==> config.mk <==
export PLATFORM = ihp-sg13g2
export DESIGN_NAME = resv_issue_sched
export DESIGN_NICKNAME = d
export VERILOG_FILES = /design/src/rtl/resv_issue_sched_pkg.sv /design/src/rtl/resv_issue_sched_age_arb.sv /design/src/rtl/resv_issue_sched.sv
export SDC_FILE = /design/constraint.sdc
export NUM_CORES = 1
export LEC_CHECK = 0
export BUFFER_PORTS_ARGS = -buffer_cell sg13g2_buf_2
export CORE_AREA = 35 35 98 101
export DETAILED_ROUTE_END_ITERATION = 10
export DIE_AREA = 0 0 133 136
export GPL_ROUTABILITY_DRIVEN = 0
export GPL_TIMING_DRIVEN = 0
export PLACE_DENSITY = 0.58
export SYNTH_ARGS = -nofsm -noshare
export SYNTH_HDL_FRONTEND = slang
export SYNTH_SLANG_ARGS = --single-unit
==> constraint.sdc <==
create_clock -name clk -period 2.1 [get_ports clk]
set_input_delay 0.525 -clock clk [delete_from_list [all_inputs] [get_ports clk]]
set_output_delay 0.525 -clock clk [all_outputs]
set_load 0.03 [all_outputs]
==> src/rtl/resv_issue_sched_pkg.sv <==
// Shared definitions for the pipe0 reservation-station issue scheduler.
//   state_t   : scheduler FSM states (encodings are visible on CDO_PS_state)
//   sel_t     : RS pop-select encodings driven on CDO_PC_s1
//   CLS_*     : uop class codes, taken from the top three uop bits
//   UNUSED_OP : "no candidate" uop code at the default uop width
package resv_issue_sched_pkg;

  typedef enum logic [1:0] {
    ST_INIT  = 2'd0,
    ST_RUN   = 2'd1,
    ST_FLUSH = 2'd2,
    ST_DRAIN = 2'd3
  } state_t;

  typedef enum logic [1:0] {
    SEL_NONE = 2'b00,
    SEL_C0   = 2'b01,
    SEL_C1   = 2'b10
  } sel_t;

  localparam logic [2:0] CLS_OPRM = 3'b001;
  localparam logic [2:0] CLS_MUL  = 3'b100;
  localparam logic [2:0] CLS_DIV  = 3'b101;

  localparam int unsigned W_PD_UOPS_DEF = 6;
  localparam logic [W_PD_UOPS_DEF-1:0] UNUSED_OP = '1;

endpackage

==> src/rtl/resv_issue_sched_age_arb.sv <==
// Two-way age/starvation arbiter for the reservation-station candidates.
//   clk, rst : clock, synchronous active-high reset
//   e0, e1   : candidate 0 / candidate 1 eligible this cycle
//   odr      : 1 = candidate 1 is older than candidate 0
//   sel      : chosen candidate (SEL_NONE when neither is eligible)
// Each candidate has a saturating counter of consecutive cycles in which it
// was eligible but lost; a candidate whose counter has reached STARVE_LIM
// wins over the older one.
module resv_age_arb
  import resv_issue_sched_pkg::*;
#(
  parameter int unsigned STARVE_LIM = 4,
  parameter int unsigned W_STARVE   = 3
) (
  input  logic clk,
  input  logic rst,
  input  logic e0,
  input  logic e1,
  input  logic odr,
  output sel_t sel
);

  localparam logic [W_STARVE-1:0] LIM = W_STARVE'(STARVE_LIM);

  logic [W_STARVE-1:0] starve0;
  logic [W_STARVE-1:0] starve1;
  logic                hungry0;
  logic                hungry1;

  assign hungry0 = (starve0 == LIM);
  assign hungry1 = (starve1 == LIM);

  always_comb begin
    sel = SEL_NONE;
    if (e0 && e1) begin
      // Starvation overrides age only when exactly one side is starved.
      if (hungry0 && !hungry1) begin
        sel = SEL_C0;
      end else if (hungry1 && !hungry0) begin
        sel = SEL_C1;
      end else begin
        sel = odr ? SEL_C1 : SEL_C0;
      end
    end else if (e0) begin
      sel = SEL_C0;
    end else if (e1) begin
      sel = SEL_C1;
    end
  end

  always_ff @(posedge clk) begin
    if (rst) begin
      starve0 <= '0;
      starve1 <= '0;
    end else begin
      if (e0 && (sel != SEL_C0)) begin
        starve0 <= hungry0 ? starve0 : starve0 + 1'b1;
      end else begin
        starve0 <= '0;
      end
      if (e1 && (sel != SEL_C1)) begin
        starve1 <= hungry1 ? starve1 : starve1 + 1'b1;
      end else begin
        starve1 <= '0;
      end
    end
  end

endmodule

==> src/rtl/resv_issue_sched.sv <==
// Issue scheduler/controller for the pip0 reservation station.
// Chooses one RS candidate to pop per cycle (pipe0 ALU/MUL/DIV or pipe1
// op-RM), drives the RS controls, back-pressures the decoder, tracks pipe0
// multi-cycle occupancy and sequences flush recovery (clear, then drain).
//   clk, CFI_PC_rst      : clock, synchronous active-high reset
//   CFI_PC_flush         : pipeline flush request
//   DFI_PC_dvalid        : decoder presents an instruction
//   CDI_PD_uops0/1       : pipe0 / pipe1 candidate uops (all-ones = none)
//   CDI_PC_odr           : 1 = candidate 1 older than candidate 0
//   CDI_PC_full          : RS full
//   CDI_PC_eu0/1_rdy     : execution unit ready
//   CDO_PC_s1            : RS pop select (01 cand0, 10 cand1, 00 none)
//   CDO_PC_ena/stall/clear : RS insert enable / stall / clear
//   CFO_PC_dstall        : decoder stall
//   CFO_PC_iss0/1        : issue strobes
//   CDO_PD_busy0         : remaining pipe0 occupancy cycles
//   CDO_PS_state         : FSM state (INIT=0, RUN=1, FLUSH=2, DRAIN=3)
// All control outputs are combinational so the RS pops on the same edge.
module resv_issue_sched
  import resv_issue_sched_pkg::*;
#(
  parameter int unsigned W_PD_UOPS  = 6,
  parameter int unsigned W_PC_SEL   = 2,
  parameter int unsigned W_BUSY     = 4,
  parameter int unsigned LAT_MUL    = 3,
  parameter int unsigned LAT_DIV    = 12,
  parameter int unsigned STARVE_LIM = 4,
  parameter int unsigned W_STARVE   = 3
) (
  input  logic                 clk,
  input  logic                 CFI_PC_rst,
  input  logic                 CFI_PC_flush,
  input  logic                 DFI_PC_dvalid,
  input  logic [W_PD_UOPS-1:0] CDI_PD_uops0,
  input  logic [W_PD_UOPS-1:0] CDI_PD_uops1,
  input  logic                 CDI_PC_odr,
  input  logic                 CDI_PC_full,
  input  logic                 CDI_PC_eu0_rdy,
  input  logic                 CDI_PC_eu1_rdy,
  output logic [W_PC_SEL-1:0]  CDO_PC_s1,
  output logic                 CDO_PC_ena,
  output logic                 CDO_PC_stall,
  output logic                 CDO_PC_clear,
  output logic                 CFO_PC_dstall,
  output logic                 CFO_PC_iss0,
  output logic                 CFO_PC_iss1,
  output logic [W_BUSY-1:0]    CDO_PD_busy0,
  output logic [1:0]           CDO_PS_state
);

  // "No candidate" code sized to this instance's uop width.
  localparam logic [W_PD_UOPS-1:0] NO_OP = '1;

  state_t              state;
  state_t              state_nxt;
  logic [W_BUSY-1:0]   busy0;
  logic                run_ok;
  logic                e0;
  logic                e1;
  sel_t                arb_sel;
  sel_t                pop_sel;
  logic [2:0]          cls0;

  assign cls0   = CDI_PD_uops0[W_PD_UOPS-1 -: 3];
  assign run_ok = (state == ST_RUN) && !CFI_PC_flush;
  assign e0     = run_ok && (CDI_PD_uops0 != NO_OP) && CDI_PC_eu0_rdy && (busy0 == '0);
  assign e1     = run_ok && (CDI_PD_uops1 != NO_OP) && CDI_PC_eu1_rdy;

  resv_age_arb #(
    .STARVE_LIM (STARVE_LIM),
    .W_STARVE   (W_STARVE)
  ) u_age_arb (
    .clk (clk),
    .rst (CFI_PC_rst),
    .e0  (e0),
    .e1  (e1),
    .odr (CDI_PC_odr),
    .sel (arb_sel)
  );

  always_ff @(posedge clk) begin
    if (CFI_PC_rst) begin
      state <= ST_INIT;
    end else begin
      state <= state_nxt;
    end
  end

  always_comb begin
    state_nxt     = state;
    pop_sel       = SEL_NONE;
    CDO_PC_ena    = 1'b0;
    CDO_PC_stall  = 1'b0;
    CDO_PC_clear  = 1'b0;
    CFO_PC_dstall = DFI_PC_dvalid;
    case (state)
      ST_INIT: begin
        CDO_PC_clear  = 1'b1;
        CFO_PC_dstall = 1'b1;
        state_nxt     = ST_RUN;
      end
      ST_RUN: begin
        if (CFI_PC_flush) begin
          state_nxt = ST_FLUSH;
        end else begin
          pop_sel    = arb_sel;
          CDO_PC_ena = DFI_PC_dvalid && !CDI_PC_full;
        end
        CFO_PC_dstall = DFI_PC_dvalid && !CDO_PC_ena;
      end
      ST_FLUSH: begin
        CDO_PC_clear = 1'b1;
        state_nxt    = CFI_PC_flush ? ST_FLUSH : ST_DRAIN;
      end
      ST_DRAIN: begin
        CDO_PC_stall = 1'b1;
        if (CFI_PC_flush) begin
          state_nxt = ST_FLUSH;
        end else if (busy0 == '0) begin
          state_nxt = ST_RUN;
        end
      end
      default: begin
        state_nxt = ST_INIT;
      end
    endcase
  end

  // Occupancy is only ever loaded from an idle pipe0 (e0 needs busy0==0),
  // and a flush lets it run down so DRAIN can wait on it.
  always_ff @(posedge clk) begin
    if (CFI_PC_rst) begin
      busy0 <= '0;
    end else if ((pop_sel == SEL_C0) && (cls0 == CLS_MUL)) begin
      busy0 <= W_BUSY'(LAT_MUL - 1);
    end else if ((pop_sel == SEL_C0) && (cls0 == CLS_DIV)) begin
      busy0 <= W_BUSY'(LAT_DIV - 1);
    end else if (busy0 != '0) begin
      busy0 <= busy0 - 1'b1;
    end
  end

  assign CDO_PC_s1    = W_PC_SEL'(pop_sel);
  assign CFO_PC_iss0  = (pop_sel == SEL_C0);
  assign CFO_PC_iss1  = (pop_sel == SEL_C1);
  assign CDO_PD_busy0 = busy0;
  assign CDO_PS_state = state;

endmodule

==> ihp-sg13g2_excerpts/config.mk <==
# From ihp-sg13g2/config.mk (excerpt)
# The design's config.mk overrides what is set with ?=.
export DONT_USE_CELLS += \
sg13g2_lgcp_1 \
sg13g2_sighold \
sg13g2_slgcp_1 \
sg13g2_dfrbp_2
export IO_PLACER_V ?= Metal2
export IO_PLACER_H ?= Metal3
export CORE_MARGIN ?= 17.5
export PLACE_DENSITY ?= 0.65
export MIN_ROUTING_LAYER    ?= Metal2
export MAX_ROUTING_LAYER    ?= Metal5
==> ihp-sg13g2_excerpts/tech.lef <==
# From ihp-sg13g2/lef/sg13g2_tech.lef (excerpt)
LAYER Metal2
  TYPE ROUTING ;
  DIRECTION VERTICAL ;
  PITCH 0.48 ;
  WIDTH 0.20 ;
END Metal2
LAYER Metal3
  TYPE ROUTING ;
  DIRECTION HORIZONTAL ;
  PITCH 0.42 ;
  WIDTH 0.20 ;
END Metal3
LAYER Metal4
  TYPE ROUTING ;
  DIRECTION VERTICAL ;
  PITCH 0.48 ;
  WIDTH 0.20 ;
END Metal4
LAYER Metal5
  TYPE ROUTING ;
  DIRECTION HORIZONTAL ;
  PITCH 0.42 ;
  WIDTH 0.20 ;
END Metal5
# From ihp-sg13g2/lef/sg13g2_stdcell.lef (excerpt)
SITE CoreSite
  CLASS CORE ;
  SIZE 0.48 BY 3.78 ;
END CoreSite
==> ihp-sg13g2_excerpts/setRC.tcl <==
# From ihp-sg13g2/setRC.tcl (excerpt)
# Resistance in kohm and capacitance in pF, per um of wire. Final timing uses extracted values instead.
set_layer_rc -layer Metal2 -resistance 2.53519E-03 -capacitance 1.69121E-04
set_layer_rc -layer Metal3 -resistance 1.54329E-03 -capacitance 1.82832E-04
set_layer_rc -layer Metal4 -resistance 6.31424E-04 -capacitance 1.66454E-04
set_layer_rc -layer Metal5 -resistance 6.84051E-04 -capacitance 8.57431E-05
set_wire_rc -signal -resistance 2.07259E-03 -capacitance 1.73072E-04
set_wire_rc -clock -resistance 2.48603E-03 -capacitance 1.44812E-04
==> ihp-sg13g2_excerpts/cells.lib <==
/* An excerpt, not the whole library; the values are those that the flow read. Cells: for some kinds
   of gate, the type with the most total area after synthesis (run 1). Some cells of the worst setup
   path after synthesis (run 1) are included. Some of that path's arcs have their delay table, with
   only the index points near the path's slews and loads. Of an arc's conditions, only those that
   set its delay on the path are kept. Other cells, attributes and tables are omitted. */
/* ihp-sg13g2/lib/sg13g2_stdcell_typ_1p20V_25C.lib */
library (sg13g2_stdcell_typ_1p20V_25C) {
  delay_model : table_lookup;
  capacitive_load_unit (1,pf);
  leakage_power_unit : "1pW";
  time_unit : "1ns";
  voltage_unit : "1V";
  input_threshold_pct_fall : 50;
  input_threshold_pct_rise : 50;
  nom_temperature : 25;
  nom_voltage : 1.2;
  output_threshold_pct_fall : 50;
  output_threshold_pct_rise : 50;
  slew_lower_threshold_pct_fall : 20;
  slew_lower_threshold_pct_rise : 20;
  slew_upper_threshold_pct_fall : 80;
  slew_upper_threshold_pct_rise : 80;
  operating_conditions (sg13g2_stdcell_typ_1p20V_25C) {
    process : 1;
    temperature : 25;
    voltage : 1.2;
  }
  lu_table_template (TIMING_DELAY_7x7ds1) {
    variable_1 : input_net_transition;
    variable_2 : total_output_net_capacitance;
  }
  cell (sg13g2_and4_1) {
    area : 14.5152;
    pin (X) {
      direction : "output";
      function : "(A*B*C*D)";
      timing () {
        related_pin : "D";
        timing_sense : positive_unate;
        timing_type : combinational;
        cell_rise (TIMING_DELAY_7x7ds1) {
          index_1 ("0.0186, 0.0966, 0.174");
          index_2 ("0.001, 0.0234");
          values ( \
            "0.139669, 0.222515", \
            "0.167619, 0.250848", \
            "0.188147, 0.272422" \
          );
        }
      }
    }
    pin (A) {
      direction : "input";
      capacitance : 0.00236977;
    }
    pin (B) {
      direction : "input";
      capacitance : 0.00249579;
    }
    pin (C) {
      direction : "input";
      capacitance : 0.00249119;
    }
    pin (D) {
      direction : "input";
      capacitance : 0.00249915;
    }
  }
  cell (sg13g2_buf_1) {
    area : 7.2576;
    pin (X) {
      direction : "output";
      function : "A";
      timing () {
        related_pin : "A";
        timing_sense : positive_unate;
        timing_type : combinational;
        cell_rise (TIMING_DELAY_7x7ds1) {
          index_1 ("0.174, 0.3294");
          index_2 ("0.001, 0.0234, 0.039");
          values ( \
            "0.103788, 0.170779, 0.214343", \
            "0.132908, 0.202704, 0.246186" \
          );
        }
      }
    }
    pin (A) {
      direction : "input";
      capacitance : 0.00226339;
    }
  }
  cell (sg13g2_dfrbpq_1) {
    area : 48.9888;
    cell_leakage_power : 510.516;
    pin (Q) {
      direction : "output";
      function : "IQ";
    }
    pin (CLK) {
      direction : "input";
      capacitance : 0.00276968;
    }
    pin (D) {
      direction : "input";
      capacitance : 0.00141962;
    }
    pin (RESET_B) {
      direction : "input";
      capacitance : 0.00508666;
    }
    ff (IQ,IQN) {
      clear : "RESET_B'";
      clocked_on : "CLK";
      next_state : "D";
    }
  }
  cell (sg13g2_nand2_1) {
    area : 7.2576;
    cell_leakage_power : 81.2456;
    pin (Y) {
      direction : "output";
      function : "!(A*B)";
    }
    pin (A) {
      direction : "input";
      capacitance : 0.00288593;
    }
    pin (B) {
      direction : "input";
      capacitance : 0.00297812;
    }
  }
  cell (sg13g2_nand3_1) {
    area : 9.072;
    pin (Y) {
      direction : "output";
      function : "!(A*B*C)";
      timing () {
        related_pin : "C";
        timing_sense : negative_unate;
        timing_type : combinational;
        cell_fall (TIMING_DELAY_7x7ds1) {
          index_1 ("0.0186, 0.0966");
          index_2 ("0.001, 0.0234");
          values ( \
            "0.0571511, 0.192513", \
            "0.0828929, 0.223763" \
          );
        }
      }
    }
    pin (A) {
      direction : "input";
      capacitance : 0.00287977;
    }
    pin (B) {
      direction : "input";
      capacitance : 0.00300949;
    }
    pin (C) {
      direction : "input";
      capacitance : 0.00297917;
    }
  }
  cell (sg13g2_nor2_1) {
    area : 7.2576;
    cell_leakage_power : 82.9235;
    pin (Y) {
      direction : "output";
      function : "!(A+B)";
    }
    pin (A) {
      direction : "input";
      capacitance : 0.00304068;
    }
    pin (B) {
      direction : "input";
      capacitance : 0.00291906;
    }
  }
  cell (sg13g2_nor2b_1) {
    area : 9.072;
    pin (Y) {
      direction : "output";
      function : "!(A+!B_N)";
      timing () {
        related_pin : "A";
        timing_sense : negative_unate;
        timing_type : combinational;
        cell_rise (TIMING_DELAY_7x7ds1) {
          index_1 ("0.0186, 0.0966");
          index_2 ("0.0234, 0.039");
          values ( \
            "0.168088, 0.258256", \
            "0.20336, 0.293643" \
          );
        }
      }
    }
    pin (A) {
      direction : "input";
      capacitance : 0.00292348;
    }
    pin (B_N) {
      direction : "input";
      capacitance : 0.00226593;
    }
  }
  cell (sg13g2_o21ai_1) {
    area : 9.072;
    cell_leakage_power : 126.64;
    pin (Y) {
      direction : "output";
      function : "!((A1+A2)*B1)";
      timing () {
        related_pin : "B1";
        timing_sense : negative_unate;
        timing_type : combinational;
        when : "(!A1 * A2)";
        cell_rise (TIMING_DELAY_7x7ds1) {
          index_1 ("0.0186, 0.0966");
          index_2 ("0.001, 0.0234");
          values ( \
            "0.0262113, 0.103863", \
            "0.049992, 0.147256" \
          );
        }
      }
    }
    pin (A1) {
      direction : "input";
      capacitance : 0.00337155;
    }
    pin (A2) {
      direction : "input";
      capacitance : 0.0033406;
    }
    pin (B1) {
      direction : "input";
      capacitance : 0.00320963;
    }
  }
  cell (sg13g2_xnor2_1) {
    area : 14.5152;
    cell_leakage_power : 194.767;
    pin (Y) {
      direction : "output";
      function : "!(A^B)";
    }
    pin (A) {
      direction : "input";
      capacitance : 0.00562179;
    }
    pin (B) {
      direction : "input";
      capacitance : 0.00508831;
    }
  }
}
Word level (Yosys, flattened, before mapping)
Index checks and enable logic that the tools add are counted.
- register bits after elaboration: 12
- input bits: 20
- output and inout bits: 14
- logic and storage cells: 79
- $add $sub $neg: 3
- equal/unequal tests: 15
- multiplexer cells: 22
- bitwise operators: 2
- reductions and logical operators: 31
- operators with widths (cell ; number):
    2-to-1 mux 2 bit ; 12
    logical AND 1 bit ; 15
    equality test 3 bit, second input constant ; 4
    inequality test 6 bit, second input constant ; 2
    2-to-1 mux 4 bit ; 2
    case mux 2 bit (4 select lines) ; 1
    OR reduction 2 bit ; 4
    adder 3 x 1 -> 3 bit, second input constant ; 2
    equality test 2 bit, second input constant ; 3
    2-to-1 mux 1 bit ; 6
    logical NOT 1 bit ; 5
    equality test 2 x 1 -> 1 bit, second input constant ; 2
    logical NOT 4 bit ; 1
    inequality test 2 bit, second input constant ; 2
    nonzero test 4 bit ; 1
    subtractor 4 x 1 -> 4 bit, second input constant ; 1
    inequality test 3 bit, second input constant ; 1
    nonzero test 3 bit ; 1
    OR reduction 3 bit ; 1
    logical NOT 2 bit ; 1
    inequality test 2 x 1 -> 1 bit, second input constant ; 1
    inverter 1 bit ; 2
    case mux 1 bit (2 select lines) ; 1
    AND reduction 2 bit ; 1
    nonzero test 2 bit ; 1

Longest topological paths before layout
Gate-level depths: netlist (run 1).
- depth in word-level cells: 13
- mapped depth: 6
- mapped depth without buffers: 5

By module
From an unflattened synthesis (run 1), not the netlist that was laid out.
- cell total of the unflattened synthesis: 90
- area total of the unflattened synthesis: 1371.7 um^2
- by module, submodules not included (module ; instances ; cells an instance ; area each (um^2) ; seq. area each (um^2)):
    resv_issue_sched ; 1 ; 52 ; 758.4 ; 293.9
    resv_age_arb ; 1 ; 38 ; 613.3 ; 293.9

Least setup slack after synthesis (run 1)
No wires, ideal clock.
- kind: in2out
- start: in CDI_PD_uops1[0]
- end: out CDO_PC_s1[0]
- arrival time: 1.380 ns
- data required time: 1.575 ns
- setup slack: 0.195 ns
- cell stages on the path: 6
- path buffers: 1
- path through: and4_1 nand3_1 o21ai_1 nor2_2 nor2b_1 buf_1
- word-level cells in the longest chain between the ends: 7
- RTL lines (element ; RTL line ; source):
    start, declared ; resv_issue_sched.sv:35 ; input logic [W_PD_UOPS-1:0] CDI_PD_uops1,
    inequality test 6 bit ; resv_issue_sched.sv:67 ; assign e1 = run_ok && (CDI_PD_uops1 != NO_OP) && CDI_PC_eu1_rdy;
    logical AND 1 bit (2 in series) ; resv_issue_sched.sv:67 ;
    logical AND 1 bit ; resv_issue_sched_age_arb.sv:35 ; if (e0 && e1) begin
    2-to-1 mux 2 bit ; resv_issue_sched_age_arb.sv:35 ;
    2-to-1 mux 2 bit ; resv_issue_sched.sv:103 ; if (CFI_PC_flush) begin
    2-to-1 mux 2 bit ; resv_issue_sched.sv:96 ; case (state)
    end, declared ; resv_issue_sched.sv:40 ; output logic [W_PC_SEL-1:0] CDO_PC_s1,
Every way passes these cells.

Worst setup path in the final report (run 1)
- start: in CFI_PC_flush
- end: out CDO_PC_s1[1]
- word-level cells in the longest chain between the ends: 9
- elaborated cells between the ends (all ways): 13
- those cells by class: 5 x mux; 8 x reduce/logical
- RTL lines (element ; RTL line ; source):
    start, declared ; resv_issue_sched.sv:32 ; input logic CFI_PC_flush,
    logical NOT 1 bit ; resv_issue_sched.sv:65 ; assign run_ok = (state == ST_RUN) && !CFI_PC_flush;
    logical AND 1 bit ; resv_issue_sched.sv:65 ;
    logical AND 1 bit, on equally long branches (2 in series) ; resv_issue_sched.sv:67, resv_issue_sched.sv:66 ;
    2-to-1 mux 2 bit or logical AND 1 bit (tied branches) ; resv_issue_sched_age_arb.sv:46, resv_issue_sched.sv:66 ;
    2-to-1 mux 2 bit or logical AND 1 bit (tied branches) ; resv_issue_sched_age_arb.sv:44, resv_issue_sched_age_arb.sv:35 ;
    2-to-1 mux 2 bit ; resv_issue_sched_age_arb.sv:35 ;
    2-to-1 mux 2 bit (*) ; resv_issue_sched.sv:103 ;
    2-to-1 mux 2 bit (*) ; resv_issue_sched.sv:96 ;
Every way passes the cells marked *; elsewhere a longest branch is shown, timed or not.

The excerpt's cells in the synthesized netlist (run 1)
- instances and area (library cell ; number ; area (um^2)):
    dfrbpq_1 ; 12 ; 587.9
    nor2_1 ; 11 ; 79.8
    o21ai_1 ; 8 ; 72.6
    nand2_1 ; 7 ; 50.8
    nor2b_1 ; 5 ; 45.4
    xnor2_1 ; 3 ; 43.5
    and4_1 ; 2 ; 29.0
    nand3_1 ; 3 ; 27.2
    buf_1 ; 2 ; 14.5
    types not in the excerpt (18) ; 36 ; 379.2
    all cells ; 89 ; 1329.9

Worst setup path after synthesis (run 1), arc by arc
No wires, ideal clock.
- kind: in2out
- arrival at the input port: 0.5250 ns
- arc by arc (library cell ; pins ; edges ; input transition (ns) ; output load (pF) ; cell delay (ns) ; output arrival (ns)):
    and4_1 ; D to X ; rise to rise ; 0.0000 ; 0.0031 ; 0.1408 ; 0.6658
    nand3_1 ; C to Y ; rise to fall ; 0.0390 ; 0.0056 ; 0.0919 ; 0.7577
    o21ai_1 ; B1 to Y ; fall to rise ; 0.0713 ; 0.0092 ; 0.0756 ; 0.8333
    nor2_2 ; A to Y ; rise to fall ; 0.1324 ; 0.0194 ; 0.0960 ; 0.9294
    nor2b_1 ; A to Y ; fall to rise ; 0.0641 ; 0.0323 ; 0.2401 ; 1.1694
    buf_1 ; A to X ; rise to rise ; 0.2798 ; 0.0300 ; 0.2109 ; 1.3804
- arrival time: 1.3804 ns
- data required time: 1.5750 ns
- setup slack: 0.1946 ns

==> out/qor.txt, run 1 <==
CP max stage delay: 200 ps
Reg2reg start: CDO_PD_busy0[1]$_SDFFE_PP0P_
Synth Cell Area: 0.001330 mm2
Vias per std cell: 5.360
Clock buffer count from CTS: 3
CTS Buffer Depth: 2
CP cell instances: buf_2 -> nor3_1 -> nand4_1 -> nor2_2 -> or2_1 -> buf_1 -> buf_2
CP Max Fanout: 6
CTS tree: built
Final HPWL DP: 3034 um
Slew Viols, Final: 0
Reg2Reg Depth: 5
Final Setup Violations: 0
Commonest non-fill, non-tap cell in the layout: buf_2
Sequential area share after synthesis: 44.20%
Final core utilization: 46.23%
Initial core utilization: 34.97%
WS Path Type: in -> out
GR Overflow Total: 0
Worst Hold Depth: 1
Vias in the first global route: 760
WL per Instance: 25.42 um
First-pass GRT wire length: 4953 um
Worst reg2reg endpoint: u_age_arb.starve1[0]$_SDFFE_PP0N_
RSZ-0062 raised after global routing: no
Simple-gate portion of the synthesized area: 37.93%
Post-synthesis cell type count: 27
# fillers: 257
Commonest non-fill, non-tap cells in the layout: buf_2, dfrbpq_1, tiehi, nor2_1, o21ai_1
Relative slew slack: 89.15%
Largest net degree at the start of global routing: 9
Hold Buf Count CTS: 0
Critical path capture point type: output port
Final min period: 1960 ps
XOR/XNOR Fraction of Synth Area: 4.366%
Clk pwr share: 13.3%
Ant diodes: 0
Compound-cell area share of the yosys netlist: 9.274%
Proportion of synthesized area in mux cells: 0%
Clk sinks: 12
Crit-path slowest cell: nand4_1
TAP cells: 0
Drt total wl: 3533 um
HP Class: reg -> reg
Syn Area/Cell: 14.94 um2
Max VDD drop: 0.001795 V
Storage cell area: 587.9 um2
DIE HEIGHT: 136 um
Final Skew: 1.809 ps
Reg-to-reg slack, setup: 810 ps
# rows: 16
Startpoint types: input pin
Sequential share of power: 61.5%
Setup tns final: 0 ps
P_int: 0.0004163 W
Clock Latency Late Sink: 170 ps
Worst setup margin: 140.2 ps
Logic gate share of total power: 25.1%
Largest family of logic cells by synthesized area: simple AND/OR/NAND/NOR gates
Synthesis-to-finish area growth: 32.20%
Max-cap viol count: 0
Final hold vios: 0
Outcome: finished, final reports clean
H-tree depth: 1
Hold Crit Endpoint: u_age_arb.starve1[0]$_SDFFE_PP0N_
Max-fanout violation count: 0
Top cell by count, worst path: buf_2
PD cells: 325.7 mW/mm2
Worst slew pin tran: 272.0 ps
First-pass detailed-route iteration total: 4
Switching part of the total power: 27.28%
Crit share post-route: 93.33%
Die area: 0.01809 mm2
DRT iter0 DRCs: 50
Share of cells above drive strength 1: 29.50%
Area of the multi-input gates: 685.8 um2
Clock root cell: buf_2
Clk pin slew, worst setup/hold paths: 70 ps
HP Start: u_age_arb.starve1[0]$_SDFFE_PP0N_
Leakage power: 131.5 nW
Crit path max-delay family: simple AND/OR/NAND/NOR gates
IO Port Bufs: 33
Yosys warns: 1
Worst path required time: 1570 ps
CP Buf/Inv Count: 3
Total GRT Usage: 2.574%
Synth Instances: 89
Vias: 745
Sw power: 0.0001562 W
Max Freq: 0.5102 GHz
Initial antenna violation count: 0
Final ANT Viol Nets: 0
Pre-CTS WS: 66.57 ps
Final nets: 161
WP data arrival: 1430 ps
Die width: 133 um
FF+latch count, synth: 12
Area of the core: 0.003803 mm2
I/O pin count: 34
DRC errors left: 0
flip-flops by register name, indices dropped and copies added (netlist names):
signal,flops
CDO_PS_state,2
u_age_arb.starve0,3
CDO_PD_busy0,4
u_age_arb.starve1,3
routing by layer:
| metal | vias to the layer above | global-route usage, % | wire length [um] |
|---|---|---|---|
| Metal1 | 403 | - | - |
| Metal2 | 338 | 6.212 | 1969 |
| Metal3 | 4 | 4.299 | 1533 |
| Metal4 | 0 | 0 | 30 |
| Metal5 | - | 0 | 0 |
cell usage after synthesis (all sizes together):
cell type	number	area (um2)
nor2	12	90.72
nand4	4	43.55
nand2	7	50.80
nand3b	4	50.80
a22oi	1	10.85
and3	3	38.10
xnor2	3	43.55
nand2b	2	18.14
and4	2	29.03
xor2	1	14.52
or2	1	9.072
o21ai	8	72.58
tiehi	1	7.258
nor4	2	32.66
a21oi	3	27.22
inv	6	34.47
dfrbpq	12	587.9
nor3	5	59.88
nor2b	5	45.36
and2	1	9.072
nand3	3	27.22
buf	2	14.52
a21o	1	12.70
how the worst max path moves through the flow:
| stage | start | to | depth (start not counted) | slack [ps] |
|---|---|---|---|---|
| floorplan | CDI_PD_uops1[0] | CDO_PC_s1[0] | 6 | 190 |
| global placement | CFI_PC_flush | CDO_PC_s1[1] | 7 | 50 |
| detailed placement | CFI_PC_flush | CDO_PC_s1[1] | 7 | 70 |
| CTS | CFI_PC_flush | CDO_PC_s1[1] | 7 | 60 |
| global route | CFI_PC_flush | CDO_PC_s1[1] | 7 | 50 |
| finish | CFI_PC_flush | CDO_PC_s1[1] | 7 | 140 |
kinds of logic after synthesis:
group | after synthesis
simple gates | 51
buf+inv | 8
xor+xnor | 4
flops | 12
other cells | 1
compound gates | 13
power by group through the flow:
stage / combinational [W] / clock [W] / sequential [W]
after detailed placement: 0.000145 / 0 / 0.000359
after floorplan: 0.0000760 / 0 / 0.000371
final: 0.000144 / 0.0000762 / 0.000352
after global routing: 0.000159 / 0.0000896 / 0.000353
after global placement: 0.000143 / 0 / 0.000358
after CTS: 0.000146 / 0.0000809 / 0.000351
stage by stage:
step           cells  hold slack (ps)  instance area (um2)  power (W)
5_1_grt          139            367.1                 1758  0.0006006
2_1_floorplan    100            297.3                 1410  0.0004472
4_1_cts          137            345.2                 1744  0.0005781
6_report         139            341.9                 1758  0.0005726
3_5_place_dp     134            323.7                 1716  0.0005038
3_3_place_gp     133            316.4                 1709  0.0005004
layout make-up:
cell class | count | area share (%)
inverters | 6 | 1.961
multi-input cells | 68 | 39.01
clock buffers | 3 | 1.548
plain buffers | 2 | 0.8256
repair buffers | 36 | 18.27
flip-flops and latches | 12 | 33.44
tie cells | 12 | 4.954
timing repair:
item                       4_1_cts  5_1_grt
resized for setup                0        0
setup buffers                    0        2
setup endpoints to repair        0        1
Note: power is estimated with default switching activity, not from simulation.
==> inputs of run 2 (changes only) <==
PLACE_DENSITY = 0.6   (was 0.58)
clock period = 1.7 ns   (was 2.1 ns; I/O delays follow)
==> out/qor.txt, run 2 (synthesis results as in run 1) <==
Initial antenna violation count: 0 (unchanged)
Final min period: 1638 ps
Commonest non-fill, non-tap cell in the layout: buf_2
CP max stage delay: 150 ps (-50 ps)
WL per Instance: 24.70 um (-2.8%)
HP Class: reg -> reg
Initial core utilization: 34.97% (unchanged)
CP Buf/Inv Count: 3 (unchanged)
DRT iter0 DRCs: 10 (-80%)
Final Setup Violations: 0 (unchanged)
First-pass GRT wire length: 4968 um (+0.30%)
Final ANT Viol Nets: 0 (unchanged)
H-tree depth: 1 (unchanged)
Clk pin slew, worst setup/hold paths: 70 ps (about the same)
Top sig layer: Metal3
RSZ-0062 raised after global routing: yes
Reg2Reg Depth: 5 (unchanged)
Die area: 0.01809 mm2 (unchanged)
Ant diodes: 0 (unchanged)
Clock buffer count from CTS: 3 (unchanged)
Worst path required time: 1270 ps (-300 ps)
Relative slew slack: 91.23% (+2.1 points)
Die width: 133 um (unchanged)
DR WL Metal4: 0 um (-100%)
GR Overflow Total: 0 (unchanged)
Max Freq: 0.6107 GHz
TAP cells: 0 (unchanged)
Final nets: 163 (+1.2%)
Pre-CTS WS: -149.4 ps (-216.0 ps)
CP Max Fanout: 2 (-4)
WS Path Type: in -> out
Clk sinks: 12 (unchanged)
Total GRT Usage: 2.574% (unchanged)
Final HPWL DP: 3030 um (-0.15%)
Vias per std cell: 4.922 (-8.2%)
First-pass detailed-route iteration total: 3 (-1)
# rows: 16 (unchanged)
Area of the core: 0.003803 mm2 (unchanged)
Drt total wl: 3483 um (-1.4%)
Synthesis-to-finish area growth: 36.02%
Clock root cell: buf_2
CP cell instances: buf_2 -> and4_1 -> nand3_1 -> and3_1 -> nor2b_1 -> or2_1 -> buf_2 -> buf_8
Wire length on Metal3: 1569 um (+2.3%)
CTS Buffer Depth: 2 (unchanged)
Final Skew: 3.845 ps (+2.036 ps)
Startpoint types: input pin
Largest net degree at the start of global routing: 9 (unchanged)
Max-fanout violation count: 0 (unchanged)
Clock Latency Late Sink: 170 ps (about the same)
Top cell by count, worst path: buf_2
Outcome: finished, final reports clean
Crit-path slowest cell: and4_1
Commonest non-fill, non-tap cells in the layout: buf_2, tiehi, dfrbpq_1, nor2_1, o21ai_1
Worst Hold Depth: 1 (unchanged)
DIE HEIGHT: 136 um (unchanged)
Vias in the first global route: 737 (-3.0%)
Fin Hold WS: 345.5 ps (+3.582 ps)
Crit path max-delay family: simple AND/OR/NAND/NOR gates
Worst setup margin: 62.44 ps (-77.73 ps)
Hold Buf Count CTS: 0 (unchanged)
Leakage power: 130.3 nW (-0.87%)
DRC errors left: 0 (unchanged)
Share of cells above drive strength 1: 32.62% (+3.1 points)
Critical path capture point type: output port
Filler-free cell count of the finished design: 141 (+1.4%)
Vias: 694 (-6.8%)
# fillers: 242 (-5.8%)
Metal2 Wirelength: 1913 um (-2.8%)
Max VDD drop: 0.001516 V (-16%)
Max-cap viol count: 0 (unchanged)
Worst slew pin tran: 219.8 ps (-52.20 ps)
WP data arrival: 1210 ps (-220 ps)
Dpl cells: 134 (unchanged)
Max reg flops: 4 (unchanged)
I/O pin count: 34 (unchanged)
Final hold vios: 0 (unchanged)
Slew Viols, Final: 0 (unchanged)
PD cells: 400.6 mW/mm2 (+23%)
WP depth: 8 (+1)
CTS tree: built
Crit share post-route: 96.33%
IO Port Bufs: 33 (unchanged)
-- run 2: cell count changes in the layout (fill, tap and decap cells not counted), sizes merged --
cell	delta
buf	+2
-- run 2: per-stage QoR --
stage	TNS [ps]	cell area [um2]	power (W)	util, %
floorplan	-5.368	1410	0.0005525	-
global placement	-227.7	1709	0.0006196	44.94
detailed placement	-367.8	1716	0.0006239	45.13
CTS	0	1758	0.0007141	46.23
global route	-10.33	1809	0.0007621	47.57
finish	0	1809	0.0007247	47.57
-- run 2: report_power, final --
group	internal, W	switching (W)	total, W
clock network	0.0000354	0.0000566	0.0000921
logic	0.0000802	0.000114	0.000194
registers	0.000413	0.0000253	0.000438
-- run 2: final cells by class --
cell class,instances,area (um2),share of cell area [%]
Buffer,2,16.33,0.9027
Clock buffer,3,27.22,1.505
Inverter,6,34.47,1.906
Multi-Input combinational cell,68,704.0,38.92
Sequential cell,12,589.7,32.60
Tie cell,12,87.09,4.814
Timing Repair Buffer,38,350.2,19.36
-- run 2: what timing repair did --
action / 4_1_cts / 5_1_grt
pin swaps: 1 / 7
endpoints found under the setup margin: 4 / 4
setup buffers: 1 / 3
resized for setup: 1 / 6
cloned: 0 / 0
-- run 2: worst paths after layout --
path	slack, ps	start	to
setup reg to reg	460	CDO_PD_busy0[1]$_SDFFE_PP0P_	u_age_arb.starve1[0]$_SDFFE_PP0N_
hold reg to reg	350	u_age_arb.starve1[0]$_SDFFE_PP0N_	u_age_arb.starve1[0]$_SDFFE_PP0N_
setup / recovery	60	CDI_PD_uops1[0]	CDO_PC_s1[1]
hold / removal	350	u_age_arb.starve1[0]$_SDFFE_PP0N_	u_age_arb.starve1[0]$_SDFFE_PP0N_
-- run 2: routing by layer --
| layer | GRT usage [%] | vias up |
|---|---|---|
| Metal1 | - | 412 |
| Metal2 | 5.958 | 282 |
| Metal3 | 4.495 | 0 |
| Metal4 | 0 | 0 |
| Metal5 | 0 | - |
-- run 2: worst register-to-register path: stages, from the launching register on --
cell and delay, ps:
dfrbpq_2 230, nor4_2 190, o21ai_1 140, nor3_2 180, nand4_1 260, nor3_2 100
==> inputs of run 3 (changes only) <==
PLACE_DENSITY = 0.59   (was 0.6)
SYNTH_HIERARCHICAL = 1   (was not set)
clock period = 2 ns   (was 1.7 ns; I/O delays follow)
==> out/qor.txt, run 3 <==
Outcome: finished, final reports clean
Final Setup Violations: 0 (unchanged)
Reg-to-reg slack, setup: 490 ps (+30 ps)
Max VDD drop: 0.001249 V (-18%)
Final nets: 161 (-1.2%)
Initial core utilization: 36.07% (+1.1 points)
Clock buffer count from CTS: 3 (unchanged)
Worst Hold Depth: 1 (unchanged)
Die width: 133 um (unchanged)
Syn Area/Cell: 15.24 um2 (+2.0%)
Vias per std cell: 5.165 (+4.9%)
FF+latch count, synth: 12 (unchanged)
Metal2 Wirelength: 2098 um (+9.7%)
Startpoint types: input pin
Power Total: 0.0005141 W (-29%)
Reg2reg start: CDO_PD_busy0[0]$_SDFFE_PP0P_
Post-synthesis cell type count: 26 (-3.7%)
Max reg flops: 4 (unchanged)
# rows: 16 (unchanged)
WL per Instance: 25.48 um (+3.2%)
Drt total wl: 3542 um (+1.7%)
HP Class: reg -> reg
IO Port Bufs: 33 (unchanged)
RSZ-0062 raised after global routing: no
Worst setup margin: 77.13 ps (+14.68 ps)
CP max stage delay: 170 ps (+20 ps)
Area contributors post-synth: dfrbpq_1, a21oi_1, and4_1, and2_1, mux2_1
Crit share post-route: 96.14%
Clk pin slew, worst setup/hold paths: 70 ps (about the same)
Crit path max-delay family: simple AND/OR/NAND/NOR gates
Ant diodes: 0 (unchanged)
TAP cells: 0 (unchanged)
Relative slew slack: 92.31% (+1.1 points)
First-pass detailed-route iteration total: 4 (+1)
Share of cells above drive strength 1: 31.65% (-0.97 points)
Final min period: 1923 ps
Area of the core: 0.003803 mm2 (unchanged)
CP Buf/Inv Count: 3 (unchanged)
Clk sinks: 12 (unchanged)
Reg2Reg Depth: 8 (+3)
Final Skew: 2.227 ps (-1.618 ps)
Pre-CTS WS: -31.56 ps (+117.9 ps)
H-tree depth: 1 (unchanged)
Worst path required time: 1500 ps (+230 ps)
Clock Latency Late Sink: 170 ps (about the same)
DR WL Metal4: 28 um (+28 um)
Yosys warns: 4 (+3)
Final HPWL DP: 3091 um (+2.0%)
Most common cell in the netlist: dfrbpq_1
Slew Viols, Final: 0 (unchanged)
# fillers: 247 (+2.1%)
Total GRT Usage: 2.712% (+0.14 points)
Final hold vios: 0 (unchanged)
WS Path Type: in -> out
Clock root cell: buf_2
Vias in the first global route: 742 (+0.68%)
DRT iter0 DRCs: 21 (+11)
Largest net degree at the start of global routing: 9 (unchanged)
DIE HEIGHT: 136 um (unchanged)
Worst reg2reg endpoint: CDO_PD_busy0[3]$_SDFFE_PP0P_
DRC errors left: 0 (unchanged)
I/O pin count: 34 (unchanged)
PD cells: 284.8 mW/mm2 (-29%)
Commonest non-fill, non-tap cells in the layout: buf_2, dfrbpq_1, tiehi, a21oi_1
Post-synth top flop: dfrbpq_1
Synthesis-to-finish area growth: 31.61%
Final ANT Viol Nets: 0 (unchanged)
Worst slew pin tran: 192.9 ps (-26.92 ps)
Hold Buf Count CTS: 0 (unchanged)
Leakage power: 128.9 nW (-1.1%)
Top sig layer: Metal4
Sequential area share after synthesis: 42.86% (-1.3 points)
Start point of the critical path: CFI_PC_flush
WP data arrival: 1420 ps (+210 ps)
Critical path capture point type: output port
Initial antenna violation count: 0 (unchanged)
GR Overflow Total: 0 (unchanged)
Die area: 0.01809 mm2 (unchanged)
Max-cap viol count: 0 (unchanged)
Crit-path slowest cell: and4_1
Yosys top cell by area: dfrbpq_1
CP cell instances: buf_2 -> nor2_2 -> and2_2 -> and4_1 -> inv_1 -> a21oi_2 -> nor2b_2 -> and2_1 -> buf_4
Setup tns final: 0 ps (unchanged)
HP Start: u_age_arb/starve0[0]$_SDFFE_PP0N_
CTS tree: built
Wire length on Metal3: 1414 um (-9.9%)
Synth top area share: 42.86% (-1.3 points)
Commonest non-fill, non-tap cell in the layout: buf_2
First-pass GRT wire length: 5169 um (+4.0%)
Max Freq: 0.5201 GHz
Max-fanout violation count: 0 (unchanged)
CTS Buffer Depth: 2 (unchanged)
Synth Instances: 90 (+1.1%)
CP Max Fanout: 4 (+2)
Synth top cells by count: dfrbpq_1, a21oi_1, and2_1, inv_1, nor3_1
Vias: 718 (+3.5%)
Synth Cell Area: 0.001372 mm2 (+3.1%)
Hold Crit Endpoint: u_age_arb/starve0[0]$_SDFFE_PP0N_
-- run 3: cell count changes in the layout (fill, tap and decap cells not counted), moves of 2 or more --
cell / before / now
nand3b_1: 4 / 2
a21oi_1: 3 / 9
o21ai_1: 8 / 2
nand4_1: 4 / 1
nand2_1: 7 / 5
a21oi_2: 0 / 3
and2_1: 1 / 5
and3_1: 3 / 1
nor2_1: 11 / 5
mux2_1: 0 / 3
buf_1: 6 / 3
and4_1: 2 / 4
nor3_2: 4 / 0
nor3_1: 1 / 6
-- run 3: area by class of cell --
type                    count  area [um2]  share of cell area (%)
repair buffers             36       326.6                   18.09
multi-input cells          70       743.9                   41.21
inverters                   6       32.66                   1.809
flip-flops and latches     12       587.9                   32.56
clock buffers               3       27.22                   1.508
tie cells                  12       87.09                   4.824
-- run 3: metal layers --
metal / global-route usage (%) / vias to the layer above
Metal2: 7.175 / 304
Metal3: 4.045 / 6
Metal4: 0 / 0
Metal1: - / 408
Metal5: 0 / -
-- run 3: how the worst max path moves through the flow --
| stage | to | slack, ps | depth (start not counted) |
|---|---|---|---|
| after global routing | CFO_PC_iss0 | 4 | 9 |
| after global placement | CFO_PC_iss0 | -30 | 9 |
| after CTS | CFO_PC_iss0 | 30 | 9 |
| after detailed placement | CFO_PC_iss0 | -30 | 9 |
| final | CFO_PC_iss0 | 80 | 9 |
| after floorplan | CFO_PC_iss1 | 190 | 7 |
-- run 3: report_power, final --
part	total [W]	internal, W	switching [W]
logic	0.0000918	0.0000409	0.0000508
registers	0.000343	0.000335	0.00000791
clock network	0.0000796	0.0000301	0.0000494
total	0.000514	0.000406	0.000108
-- run 3: repair_timing --
action,4_1_cts,5_1_grt
setup buffers,1,1
resized for setup,1,2
endpoints found under the setup margin,1,1
pin swaps,0,1
-- run 3: logic make-up after synthesis --
group	synth area share [%]
AND/OR/NAND/NOR	33.60
AO/OA/AOI/OAI	11.90
flip-flops	42.86
buffers and inverters	2.381
XOR/XNOR	4.233
multiplexers	3.968
other	1.058
-- run 3: stage by stage --
stage               utilization (%)  area, um2  hold WS [ps]  std cells
floorplan                         -       1444         274.6        100
global placement              45.85       1744         290.0        133
finish                        47.47       1805         312.0        139
detailed placement            46.04       1751         292.4        134
global route                  47.47       1805         338.1        139
CTS                           47.09       1791         315.2        138
